$ cat src/rtl/regfile_writeback_arbiter.sv
// Register-file write-back arbiter.
// Owns the single write port of the register file. Single-cycle ALU results
// always win the port. Long-latency results (mul/div, loads) wait in a small
// FIFO and drain on cycles the ALU leaves free. A per-register pending
// scoreboard lets decode stall on operands that have not been written back.
module regfile_writeback_arbiter #(
  parameter int DEPTH = 4,   // long-latency FIFO entries, power of 2, >= 2
  parameter int WIDTH = 32,  // data width
  parameter int AW    = 5    // register address width
) (
  input  logic                   Clk,
  input  logic                   Rst,
  input  logic                   AluValid,
  input  logic [AW-1:0]          AluRW,
  input  logic [WIDTH-1:0]       AluData,
  input  logic                   LongValid,
  input  logic [AW-1:0]          LongRW,
  input  logic [WIDTH-1:0]       LongData,
  output logic                   LongReady,
  input  logic                   IssueValid,
  input  logic [AW-1:0]          IssueRW,
  input  logic [AW-1:0]          RA,
  input  logic [AW-1:0]          RB,
  output logic                   HazardA,
  output logic                   HazardB,
  output logic                   RegWr,
  output logic [AW-1:0]          RW,
  output logic [WIDTH-1:0]       BusW,
  output logic [31:0]            Busy,
  output logic [$clog2(DEPTH):0] FifoCount
);

  localparam int PW = $clog2(DEPTH);
  localparam logic [PW:0]   FullCount = (PW + 1)'(DEPTH);
  localparam logic [PW:0]   CountOne  = (PW + 1)'(1);
  localparam logic [PW-1:0] PtrOne    = PW'(1);

  // FIFO storage: destination and data kept side by side per entry.
  logic [AW-1:0]    fifoRw   [DEPTH];
  logic [WIDTH-1:0] fifoData [DEPTH];
  logic [PW-1:0]    wrPtr;
  logic [PW-1:0]    rdPtr;

  logic             aluReq;
  logic             pushEn;
  logic             popEn;
  logic [AW-1:0]    headRw;
  logic [WIDTH-1:0] headData;
  logic [31:0]      setVec;
  logic [31:0]      clrVec;

  // A write to $0 is not a request at all, so it never blocks a FIFO pop.
  assign aluReq = AluValid && (AluRW != '0);

  // Ready depends only on registered occupancy: a full FIFO refuses a push
  // even on a cycle where it also pops.
  assign LongReady = (FifoCount < FullCount);

  // $0 transfers complete the handshake but are never stored.
  assign pushEn = LongValid && LongReady && (LongRW != '0);

  // Pop uses registered occupancy, so an entry pushed into an empty FIFO
  // cannot leave on the same edge.
  assign popEn = !aluReq && (FifoCount != '0);

  assign headRw   = fifoRw[rdPtr];
  assign headData = fifoData[rdPtr];

  // Per-register set/clear requests for the scoreboard; register 0 never busy.
  generate
    for (genvar gi = 0; gi < 32; gi++) begin : gBusyReq
      if (gi == 0) begin : gZero
        assign setVec[gi] = 1'b0;
        assign clrVec[gi] = 1'b0;
      end else begin : gReg
        assign setVec[gi] = IssueValid && (IssueRW == AW'(gi));
        assign clrVec[gi] = popEn && (headRw == AW'(gi));
      end
    end
  endgenerate

  // Hazards look at the registered scoreboard; address 0 is never a hazard.
  assign HazardA = (RA != '0) && Busy[RA];
  assign HazardB = (RB != '0) && Busy[RB];

  // FIFO entry storage; no reset needed since the pointers define validity.
  always_ff @(posedge Clk) begin
    if (!Rst && pushEn) begin
      fifoRw[wrPtr]   <= LongRW;
      fifoData[wrPtr] <= LongData;
    end
  end

  // FIFO pointers and occupancy; pointers wrap naturally at DEPTH.
  always_ff @(posedge Clk) begin
    if (Rst) begin
      wrPtr     <= '0;
      rdPtr     <= '0;
      FifoCount <= '0;
    end else begin
      if (pushEn) wrPtr <= wrPtr + PtrOne;
      if (popEn)  rdPtr <= rdPtr + PtrOne;
      case ({pushEn, popEn})
        2'b10:   FifoCount <= FifoCount + CountOne;
        2'b01:   FifoCount <= FifoCount - CountOne;
        default: FifoCount <= FifoCount;
      endcase
    end
  end

  // Write-port arbitration: ALU first, then FIFO head; address/data hold when idle.
  always_ff @(posedge Clk) begin
    if (Rst) begin
      RegWr <= 1'b0;
      RW    <= '0;
      BusW  <= '0;
    end else if (aluReq) begin
      RegWr <= 1'b1;
      RW    <= AluRW;
      BusW  <= AluData;
    end else if (popEn) begin
      RegWr <= 1'b1;
      RW    <= headRw;
      BusW  <= headData;
    end else begin
      RegWr <= 1'b0;
    end
  end

  // Scoreboard update: an issue to a register wins over its same-edge retirement.
  always_ff @(posedge Clk) begin
    if (Rst) begin
      Busy <= '0;
    end else begin
      Busy <= (Busy & ~clrVec) | setVec;
    end
  end

endmodule
$ cat config.mk
export PLATFORM = asap7
export DESIGN_NAME = regfile_writeback_arbiter
export DESIGN_NICKNAME = d
export VERILOG_FILES = /design/src/rtl/regfile_writeback_arbiter.sv
export SDC_FILE = /design/constraint.sdc
export NUM_CORES = 1
export LEC_CHECK = 0
export BUFFER_PORTS_ARGS = -buffer_cell BUFx4_ASAP7_75t_R
export CELL_PAD_IN_SITES_DETAIL_PLACEMENT = 0
export CELL_PAD_IN_SITES_GLOBAL_PLACEMENT = 1
export CORE_ASPECT_RATIO = 0.5
export CORE_UTILIZATION = 30
export CORNER = BC
export DETAILED_ROUTE_END_ITERATION = 10
export MAX_ROUTING_LAYER = M5
export PLACE_DENSITY_LB_ADDON = 0.1
export SYNTH_ARGS = -nofsm -noshare
export SYNTH_HDL_FRONTEND = slang
export SYNTH_SLANG_ARGS = --single-unit
$ cat constraint.sdc
# times in ps, capacitances in fF
create_clock -name Clk -period 300 [get_ports Clk]
set_clock_uncertainty 10 [all_clocks]
set_input_delay 60 -clock Clk [delete_from_list [all_inputs] [get_ports Clk]]
set_output_delay 60 -clock Clk [all_outputs]
set_load 1 [all_outputs]
==> results of run 1 <==
layer usage:
metal,up-vias,GRT usage,part of all wire
M7,-,-,0
M6,0,-,0
M5,0,0.01772,0.042
M4,157,0.01542,0.048
M3,433,0.1509,0.48
M2,6532,0.1637,0.43
M1,4882,-,-
state kept, by name, summed over array words and instances, names as in the netlist, named ones only:
name / cells
BusW: 32
RegWr: 1
fifoRw: 20
fifoData: 128
FifoCount: 3
wrPtr: 2
RW: 5
Busy: 31
rdPtr: 2
how the worst min path moves through the flow:
stage	start	to	slack (ps)	cells past startpoint
3_3_place_gp	Busy[21]$_SDFF_PP0_	Busy[21]$_SDFF_PP0_	31	1
6_report	LongData[7]	fifoData[3][7]$_DFFE_PP_	4	2
3_5_place_dp	Busy[21]$_SDFF_PP0_	Busy[21]$_SDFF_PP0_	31	1
2_1_floorplan	Busy[21]$_SDFF_PP0_	Busy[21]$_SDFF_PP0_	29	1
4_1_cts	LongData[12]	fifoData[0][12]$_DFFE_PP_	0.1	2
5_1_grt	LongData[14]	fifoData[1][14]$_DFFE_PP_	0.2	2
Yosys cell counts (4+ instances only):
cell type and instances:
DFFHQNx1 226, NAND2x1 159, AO211x2 6, OA21x2 47, OA211x2 112, BUFx2 72
AOI221x1 12, NOR2x1 155, AND4x1 18, XNOR2x2 4, AOI211x1 17, OR5x1 5
BUFx6f 18, OR4x1 11, AO21x1 163, INVx1 156, AOI21x1 9, AND2x2 36
BUFx3 5, OR3x1 51, AND3x1 77
logic make-up after synthesis:
group | after synthesis | synth area share
other | 1 | 0.0002590
buffers and inverters | 254 | 0.09238
AO/OA/AOI/OAI | 372 | 0.2420
flip-flops | 226 | 0.3902
XOR/XNOR | 4 | 0.003799
AND/OR/NAND/NOR | 516 | 0.2713
per-stage QoR:
| step | setup TNS [ps] | setup WS [ps] | instance area [sq um] | cells | hold slack (ps) |
|---|---|---|---|---|---|
| final | 0 | 7.232 | 192.9 | 1669 | 4.379 |
| after global placement | 0 | 22.79 | 185.8 | 1629 | 30.67 |
| after CTS | 0 | 0.5530 | 192.5 | 1665 | 0.1396 |
| after detailed placement | 0 | 22.05 | 185.8 | 1629 | 31.08 |
| after floorplan | 0 | 56.64 | 168.9 | 1373 | 29.10 |
| after global routing | -2.404 | -2.404 | 192.9 | 1669 | 0.1682 |
where the power goes:
part / leakage (nW) / total (mW) / internal [mW] / switching (mW)
clock: 5.36 / 0.915 / 0.474 / 0.441
combinational: 83.0 / 1.42 / 0.805 / 0.618
sequential: 35.1 / 1.92 / 1.68 / 0.244
area by class of cell:
class,count,area [sq um]
multi-input combinational,892,87.41
sequential,226,65.99
inverter,157,6.911
clock buffer,20,4.986
fill,2695,358.6
clock inverter,4,0.7436
tie,1,0.04374
tap,153,4.461
timing repair buffer,216,22.32
repair_timing:
item / CTS / global route
pin swaps: 0 / 11
hold buffers: 11 / 0
setup endpoints to repair: 2 / 2
cloned: 0 / 0
hold endpoints to repair: 30 / 0
setup buffers: 1 / 4
gates resized for setup: 4 / 2
==> impl_metrics.yaml, run 1 <==
floorplanning:
  pin_count: 170
  dieArea_sq_um: 667.6
  die_y_um: 18.78
  num_rows: 61
  start_util: 0.3063
  die_x_um: 35.55
  core-area_sq_um: 551.4
finish:
  insertedDiodeCount: 0
  fin_util: 0.3498
  final_common_cell: "DFFHQNx1"
  syn_to_final_growth_pct: 14.20
  layout-drive-gt1-share: 0.3034
  fin_nets: 1602
  final_cell_mix: "221 x DFFHQNx1, 166 x BUFx4, 163 x AO21x1"
route:
  routed_wl_um: 4049
  dr_wl_m3_um: 1940
  wl_per_cell_um: 2.426
  num_vias: 12000
  wl_m2_um: 1744
  drt_first_pass_iters: 3
  viasPerCell: 7.192
  drt_iter0_markers: 274
  ant_nets: 0
  dr_wl_m4_um: 194
  drc: 0
synth:
  ys_async_sr_fraction: 0
  yosysWarnings: 1
  ys_dominant_reg_cell: "DFFHQNx1"
  synthTopCellsByArea: "DFFHQNx1 39%, AO21x1 8.4%, NAND2x1 8.2%"
  avgSynthCellArea_sq_um: 0.1230
  syn_inst: 1373
  ys_seq_area_frac: 0.3902
  synth_fp_nets: 1467
  ys_ff_latch: 226
  synth.distinct_cells: 35
  synth.largest_area_cell: "DFFHQNx1"
  syn-cell-area_sq_um: 168.9
  synth.top_cell.area_share: 0.3902
timing:
  final_hold_viol_count: 0
  fin_crit_sh: 0.9759
  rsz0062_at_grt: "true"
  slew_headroom: 0.5260
  tightest_slew_ps: 151.7
  fmax_ghz: 3.416
  drv_slew: 0
  layout_min_cycle_time_ps: 292.8
  setup_viol: 0
critical_path:
  start_kind: "flop"
  ff2ff_setup_slack_ps: 40
  crit_cells: 6
  cp.buffers_inverters: 1
  r2r_end: "BusW[26]$_SDFFE_PP0P_"
  cp_slowest_cell: "DFFHQNx2"
  startpoint: "Busy[6]$_SDFF_PP0_"
  path_class: "reg -> out"
  worstPathMaxFanout: 4
  critical_path.endpoint: "HazardA"
  arrival_ps: 223
  crit_required_ps: 230
  critPathMaxStageDelay_ps: 52
  path_cells: "NAND2x1 -> OA211x2 -> OA21x2 -> OR4x1 -> AND4x1 -> BUFx4f"
  cp-end-kind: "output port"
  reg2regPathDepth: 7
  crit_family: "flip-flops"
placement:
  dp_hpwl_um: 2925
  io_buffers: 168
  place_congestion: 0.5655
clock_tree:
  clk_latency_ps: 67
  cts_max_level: 1
  clk_pin_slew_ps: 15
  cts.sinks: 226
  clockRootBuffer: "BUFx8"
  numCtsBuffers: 14
  cts_tree: "built"
  cts_max_path_buffers: 3
pwr:
  p_total_mw: 4.262
  peakVddDrop_uv: 5587
  p_per_area_nw_per_um2: 22100
  power.leakage_nw: 123.5
global_routing:
  grt_pass1_wl_um: 6146
  grt_max_degree: 56
  grt_pass1_vias: 11320
  grt_use_total: 0.09349
  grt-ovfl-total: 0
run_status:
  status: "complete, no violations"
job:
  cap_violations: 0
hold_path:
  hold_path.class: "in -> reg"
Note: power is estimated with default switching activity, not from simulation.
==> inputs of run 2 (changes only) <==
- CORE_MARGIN: default -> 2
==> run 2 against run 1 <==
Against the previous run: non-clock buffer count grew 2; power grew 1.0%; sequential share of layout area is essentially flat.
==> impl_metrics.yaml, run 2 (synthesis results as in run 1) <==
run_status:
  status: "complete, no violations"
placement:
  place_area_sq_um: 185.3
  io_buffers: 168
  dp_cells: 1630
  place_congestion: 0.5708
  dp_slack_ps: 23.38
  dp_hpwl_um: 3098
timing:
  setup_viol: 0
  rsz0062_at_grt: "true"
  fin_crit_sh: 0.9751
  slew_headroom: 0.5507
  layout_min_cycle_time_ps: 292.5
  drv_slew: 0
  final_hold_viol_count: 0
  worst_slack_ps: 7.485
  fmax_ghz: 3.419
  tightest_slew_ps: 143.8
global_routing:
  gr-usage-m3: 0.1315
  grt_max_degree: 62
  grt_use_total: 0.08189
  grt-ovfl-total: 0
  m4_usage: 0.01381
  grt_pass1_wl_um: 6291
  top_usage_layer: "M2"
  grt_pass1_vias: 11230
  grt_util_m2: 0.1399
clock_tree:
  clk_pin_slew_ps: 15
  cts.sinks: 226
  cts_max_level: 1
  clockRootBuffer: "BUFx8"
  clk_latency_ps: 65
  numCtsBuffers: 14
  cts_tree: "built"
  cts_max_path_buffers: 3
route:
  wl_per_cell_um: 2.500
  num_vias: 11870
  drt_iter0_markers: 344
  drc: 0
  ant_nets: 0
  drt_first_pass_iters: 4
  routed_wl_um: 4177
  viasPerCell: 7.104
pwr:
  p_sw_frac: 0.3058
  switchingPower_mw: 1.317
  p_total_mw: 4.306
  p_int_mw: 2.989
  power.leakage_nw: 122.9
  pwr-share-seq: 0.446
  p_per_area_nw_per_um2: 22310
  combPwrFrac: 0.330
  clkPwrFrac: 0.223
  peakVddDrop_uv: 6989
floorplanning:
  core-area_sq_um: 551.4
  pin_count: 170
  start_util: 0.3063
  num_rows: 61
  die_x_um: 37.55
  dieArea_sq_um: 780.2
  die_y_um: 20.78
hold_path:
  hold_path.class: "in -> reg"
  hold_depth: 2
finish:
  multi_input_area_sq_um: 87.41
  insertedDiodeCount: 0
  largest_reg_flops: 128
  syn_to_final_growth_pct: 14.30
  regArea_sq_um: 65.99
  reg_top3: "fifoData x128, BusW x32, Busy x31"
  final_common_cell: "DFFHQNx1"
  fin_cells: 1671
  nFillCells: 2724
  final_cell_mix: "221 x DFFHQNx1, 166 x BUFx4, 163 x AO21x1"
  layout-drive-gt1-share: 0.3043
  fin_nets: 1604
  top_register: "fifoData"
  final_area_sq_um: 193.0
critical_path:
  start_kind: "flop"
  ff2ff_setup_slack_ps: 38
  path_class: "reg -> out"
  critical_path.endpoint: "HazardA"
  crit_required_ps: 230
  cp-end-kind: "output port"
  worstPathMaxFanout: 3
  reg2regPathDepth: 5
  startpoint: "Busy[4]$_SDFF_PP0_"
  r2r_end: "BusW[16]$_SDFFE_PP0P_"
  arrival_ps: 223
job:
  cap_violations: 0
==> run 2: cell count changes in the layout (fill, tap and decap cells not counted) <==
cell          change
CKINVDCx9p33      +1
BUFx12            -2
INVx5             +3
INVx3             -1
BUFx24            +1
BUFx6f            -4
BUFx2             +2
INVx13            -1
BUFx4f            -2
BUFx3             +5
==> run 2: critical path, cell delays in order, from the launching register on <==
cell	delay, ps
DFFHQNx1	44
INVx1	17
OA211x2	25
OA21x2	17
OR4x1	26
AND4x1	16
BUFx4f	13
==> run 2: timing repair <==
| item | 4_1_cts | 5_1_grt |
|---|---|---|
| setup buffers | 0 | 4 |
| hold endpoints to repair | 21 | 6 |
| hold buffers | 10 | 3 |
| pin swaps | 0 | 13 |
| endpoints found under the setup margin | 2 | 2 |
| gates resized for setup | 3 | 3 |
==> run 2: worst min-delay path by stage <==
stage                              startpoint                         to  slack [ps]
after floorplan           Busy[21]$_SDFF_PP0_        Busy[21]$_SDFF_PP0_          29
after global placement    Busy[21]$_SDFF_PP0_        Busy[21]$_SDFF_PP0_          30
after CTS                        LongData[15]  fifoData[1][15]$_DFFE_PP_         0.1
after global routing             LongData[31]  fifoData[3][31]$_DFFE_PP_         0.3
final                             LongData[7]   fifoData[2][7]$_DFFE_PP_           5
after detailed placement  Busy[21]$_SDFF_PP0_        Busy[21]$_SDFF_PP0_          31
==> run 2: stage by stage <==
step                TNS [ps]  utilization  hold slack [ps]
floorplan                  0            -            29.10
global placement           0       0.3361            30.45
detailed placement         0       0.3361            31.01
CTS                        0       0.3489           0.1007
global route          -1.121       0.3501           0.2877
finish                     0       0.3501            5.021
==> run 2: final cells by class <==
type | count | area share
clock buffers | 18 | 0.02674
multi-input cells | 892 | 0.4528
repair buffers | 218 | 0.1134
clock inverters | 6 | 0.006043
inverters | 157 | 0.03580
tie cells | 1 | 0.0002266
well taps | 153 | 0.02311
flip-flops and latches | 226 | 0.3419
==> run 2: metal layers <==
| metal | wire (um) | vias to the layer above |
|---|---|---|
| M4 | 206 | 159 |
| M1 | - | 4886 |
| M6 | 0 | 0 |
| M3 | 2006 | 425 |
| M2 | 1732 | 6401 |
| M7 | 0 | - |
| M5 | 232 | 0 |
==> run 2: power by group through the flow <==
stage	clock network (mW)	logic (mW)	registers (mW)
2_1_floorplan	0	1.19	1.94
3_3_place_gp	0	1.42	1.96
3_5_place_dp	0	1.43	1.96
4_1_cts	0.981	1.43	1.93
5_1_grt	1.01	1.51	1.94
6_report	0.962	1.42	1.92
==> inputs of run 3 (changes only) <==
- clock period: 300 -> 305 ps (I/O delays scaled with it)
==> run 3 against run 2 <==
Against the previous run: sequential power is essentially flat; non-clock buffer count shrank 16; die area is the same; largest power group unchanged; critical endpoint unchanged.
==> impl_metrics.yaml, run 3 (synthesis results as in run 1) <==
critical_path:
  arrival_ps: 224
  path_class: "reg -> out"
  cp_slowest_cell: "DFFHQNx1"
  start_kind: "flop"
  r2r_end: "Busy[3]$_SDFF_PP0_"
  crit_required_ps: 234
  reg2regPathDepth: 5
  crit_family: "flip-flops"
  cp.buffers_inverters: 1
  worstPathMaxFanout: 4
  path_cells: "NAND2x1 -> OA211x2 -> OA21x2 -> OR4x1 -> AND4x1 -> BUFx4"
  startpoint: "Busy[7]$_SDFF_PP0_"
  ff2ff_setup_slack_ps: 38
  cp-end-kind: "output port"
  critPathMaxStageDelay_ps: 52
clock_tree:
  cts_max_level: 1
  numCtsBuffers: 13
  cts_max_path_buffers: 3
  clk_latency_ps: 64
  clk_pin_slew_ps: 18
  cts_tree: "built"
  postCtsHoldBufs: 0
  cts.sinks: 226
  clockRootBuffer: "BUFx8"
placement:
  place_congestion: 0.5779
  io_buffers: 168
  dp_hpwl_um: 3080
finish:
  final_cell_mix: "223 x DFFHQNx1, 168 x BUFx4, 163 x AO21x1"
  fin_nets: 1587
  nFillCells: 2724
  largest_reg_flops: 128
  top_register: "fifoData"
  final_common_cell: "DFFHQNx1"
  layout-drive-gt1-share: 0.2937
  reg_top3: "fifoData x128, BusW x32, Busy x31"
  syn_to_final_growth_pct: 12.44
  fin_util: 0.3444
  insertedDiodeCount: 0
timing:
  drv_slew: 0
  fin_crit_sh: 0.9683
  final.setup.tns_ps: 0
  rsz0062_at_grt: "false"
  setup_viol: 0
  slew_headroom: 0.5341
  layout_min_cycle_time_ps: 295.3
  fmax_ghz: 3.386
  final_hold_viol_count: 0
  tightest_slew_ps: 149.1
route:
  drt_iter0_markers: 241
  num_vias: 11760
  wl_per_cell_um: 2.519
  routed_wl_um: 4159
  drc: 0
  ant_nets: 0
  viasPerCell: 7.120
  dr_wl_m3_um: 2008
  top_layer: "M5"
  wl_m2_um: 1715
  dr_wl_m4_um: 213
  drt_first_pass_iters: 4
hold_path:
  worstHoldStart: "LongData[31]"
  holdPathEnd: "fifoData[0][31]$_DFFE_PP_"
  hold_depth: 2
  hold_path.class: "in -> reg"
floorplanning:
  die_y_um: 20.78
  start_util: 0.3063
  pin_count: 170
  core-area_sq_um: 551.4
  die_x_um: 37.55
  dieArea_sq_um: 780.2
  num_rows: 61
global_routing:
  grt_pass1_wl_um: 6250
  grt_pass1_vias: 10950
  grt-ovfl-total: 0
  grt_use_total: 0.08131
  grt_max_degree: 56
pwr:
  power.leakage_nw: 120.5
  p_per_area_nw_per_um2: 21320
  peakVddDrop_uv: 5329
job:
  cap_violations: 0
run_status:
  status: "complete, no violations"
-- run 3: worst max-delay path by stage --
stage	slack (ps)	cells past startpoint	endpoint
3_3_place_gp	26	7	HazardA
6_report	10	6	HazardA
5_1_grt	0.5	6	HazardA
4_1_cts	2	6	HazardA
2_1_floorplan	60	6	HazardA
3_5_place_dp	26	7	HazardA
-- run 3: per-stage QoR --
stage / hold slack [ps] / power (mW) / worst slack [ps] / std cells / cell area (sq um)
2_1_floorplan: 29.10 / 3.086 / 59.64 / 1373 / 168.9
3_3_place_gp: 30.38 / 3.323 / 26.21 / 1629 / 185.4
3_5_place_dp: 30.72 / 3.332 / 25.53 / 1629 / 185.4
4_1_cts: 4.765 / 4.083 / 2.037 / 1649 / 189.7
5_1_grt: 3.458 / 4.196 / 0.4667 / 1651 / 189.9
6_report: 7.358 / 4.049 / 9.664 / 1651 / 189.9
-- run 3: metal layers --
| metal | global-route usage | vias up |
|---|---|---|
| M3 | 0.1297 | 419 |
| M5 | 0.01865 | 0 |
| M4 | 0.01351 | 165 |
| M6 | - | 0 |
| M7 | - | - |
| M1 | - | 4849 |
| M2 | 0.1406 | 6322 |
-- run 3: repair_timing --
item	in CTS	in global routing
setup buffers	0	2
gates resized for setup	0	2
endpoints found under the setup margin	0	2
-- run 3: layout make-up --
| class | instances | area (sq um) | area share |
|---|---|---|---|
| Multi-Input combinational cell | 892 | 87.41 | 0.4603 |
| Sequential cell | 226 | 65.96 | 0.3474 |
| Timing Repair Buffer | 202 | 20.82 | 0.1096 |
| Inverter | 157 | 6.911 | 0.03639 |
| Tap cell | 153 | 4.461 | 0.02350 |
| Clock buffer | 18 | 4.141 | 0.02181 |
| Clock inverter | 2 | 0.1458 | 0.0007678 |
| Tie cell | 1 | 0.04374 | 0.0002303 |
-- run 3: worst register-to-register path, stage delays in order, from the launching register on --
cell	delay [ps]
DFFHQNx1	59
INVx1	40
OA211x2	53
OR4x2	44
OR4x1	31
OA211x2	26
-- run 3: power breakdown --
part | switching (mW) | internal [mW] | leakage, nW | total (mW)
Combinational | 0.603 | 0.787 | 81.4 | 1.39
Sequential | 0.241 | 1.65 | 35.0 | 1.89
Clock | 0.395 | 0.372 | 4.08 | 0.767
Total | 1.24 | 2.81 | 120 | 4.05
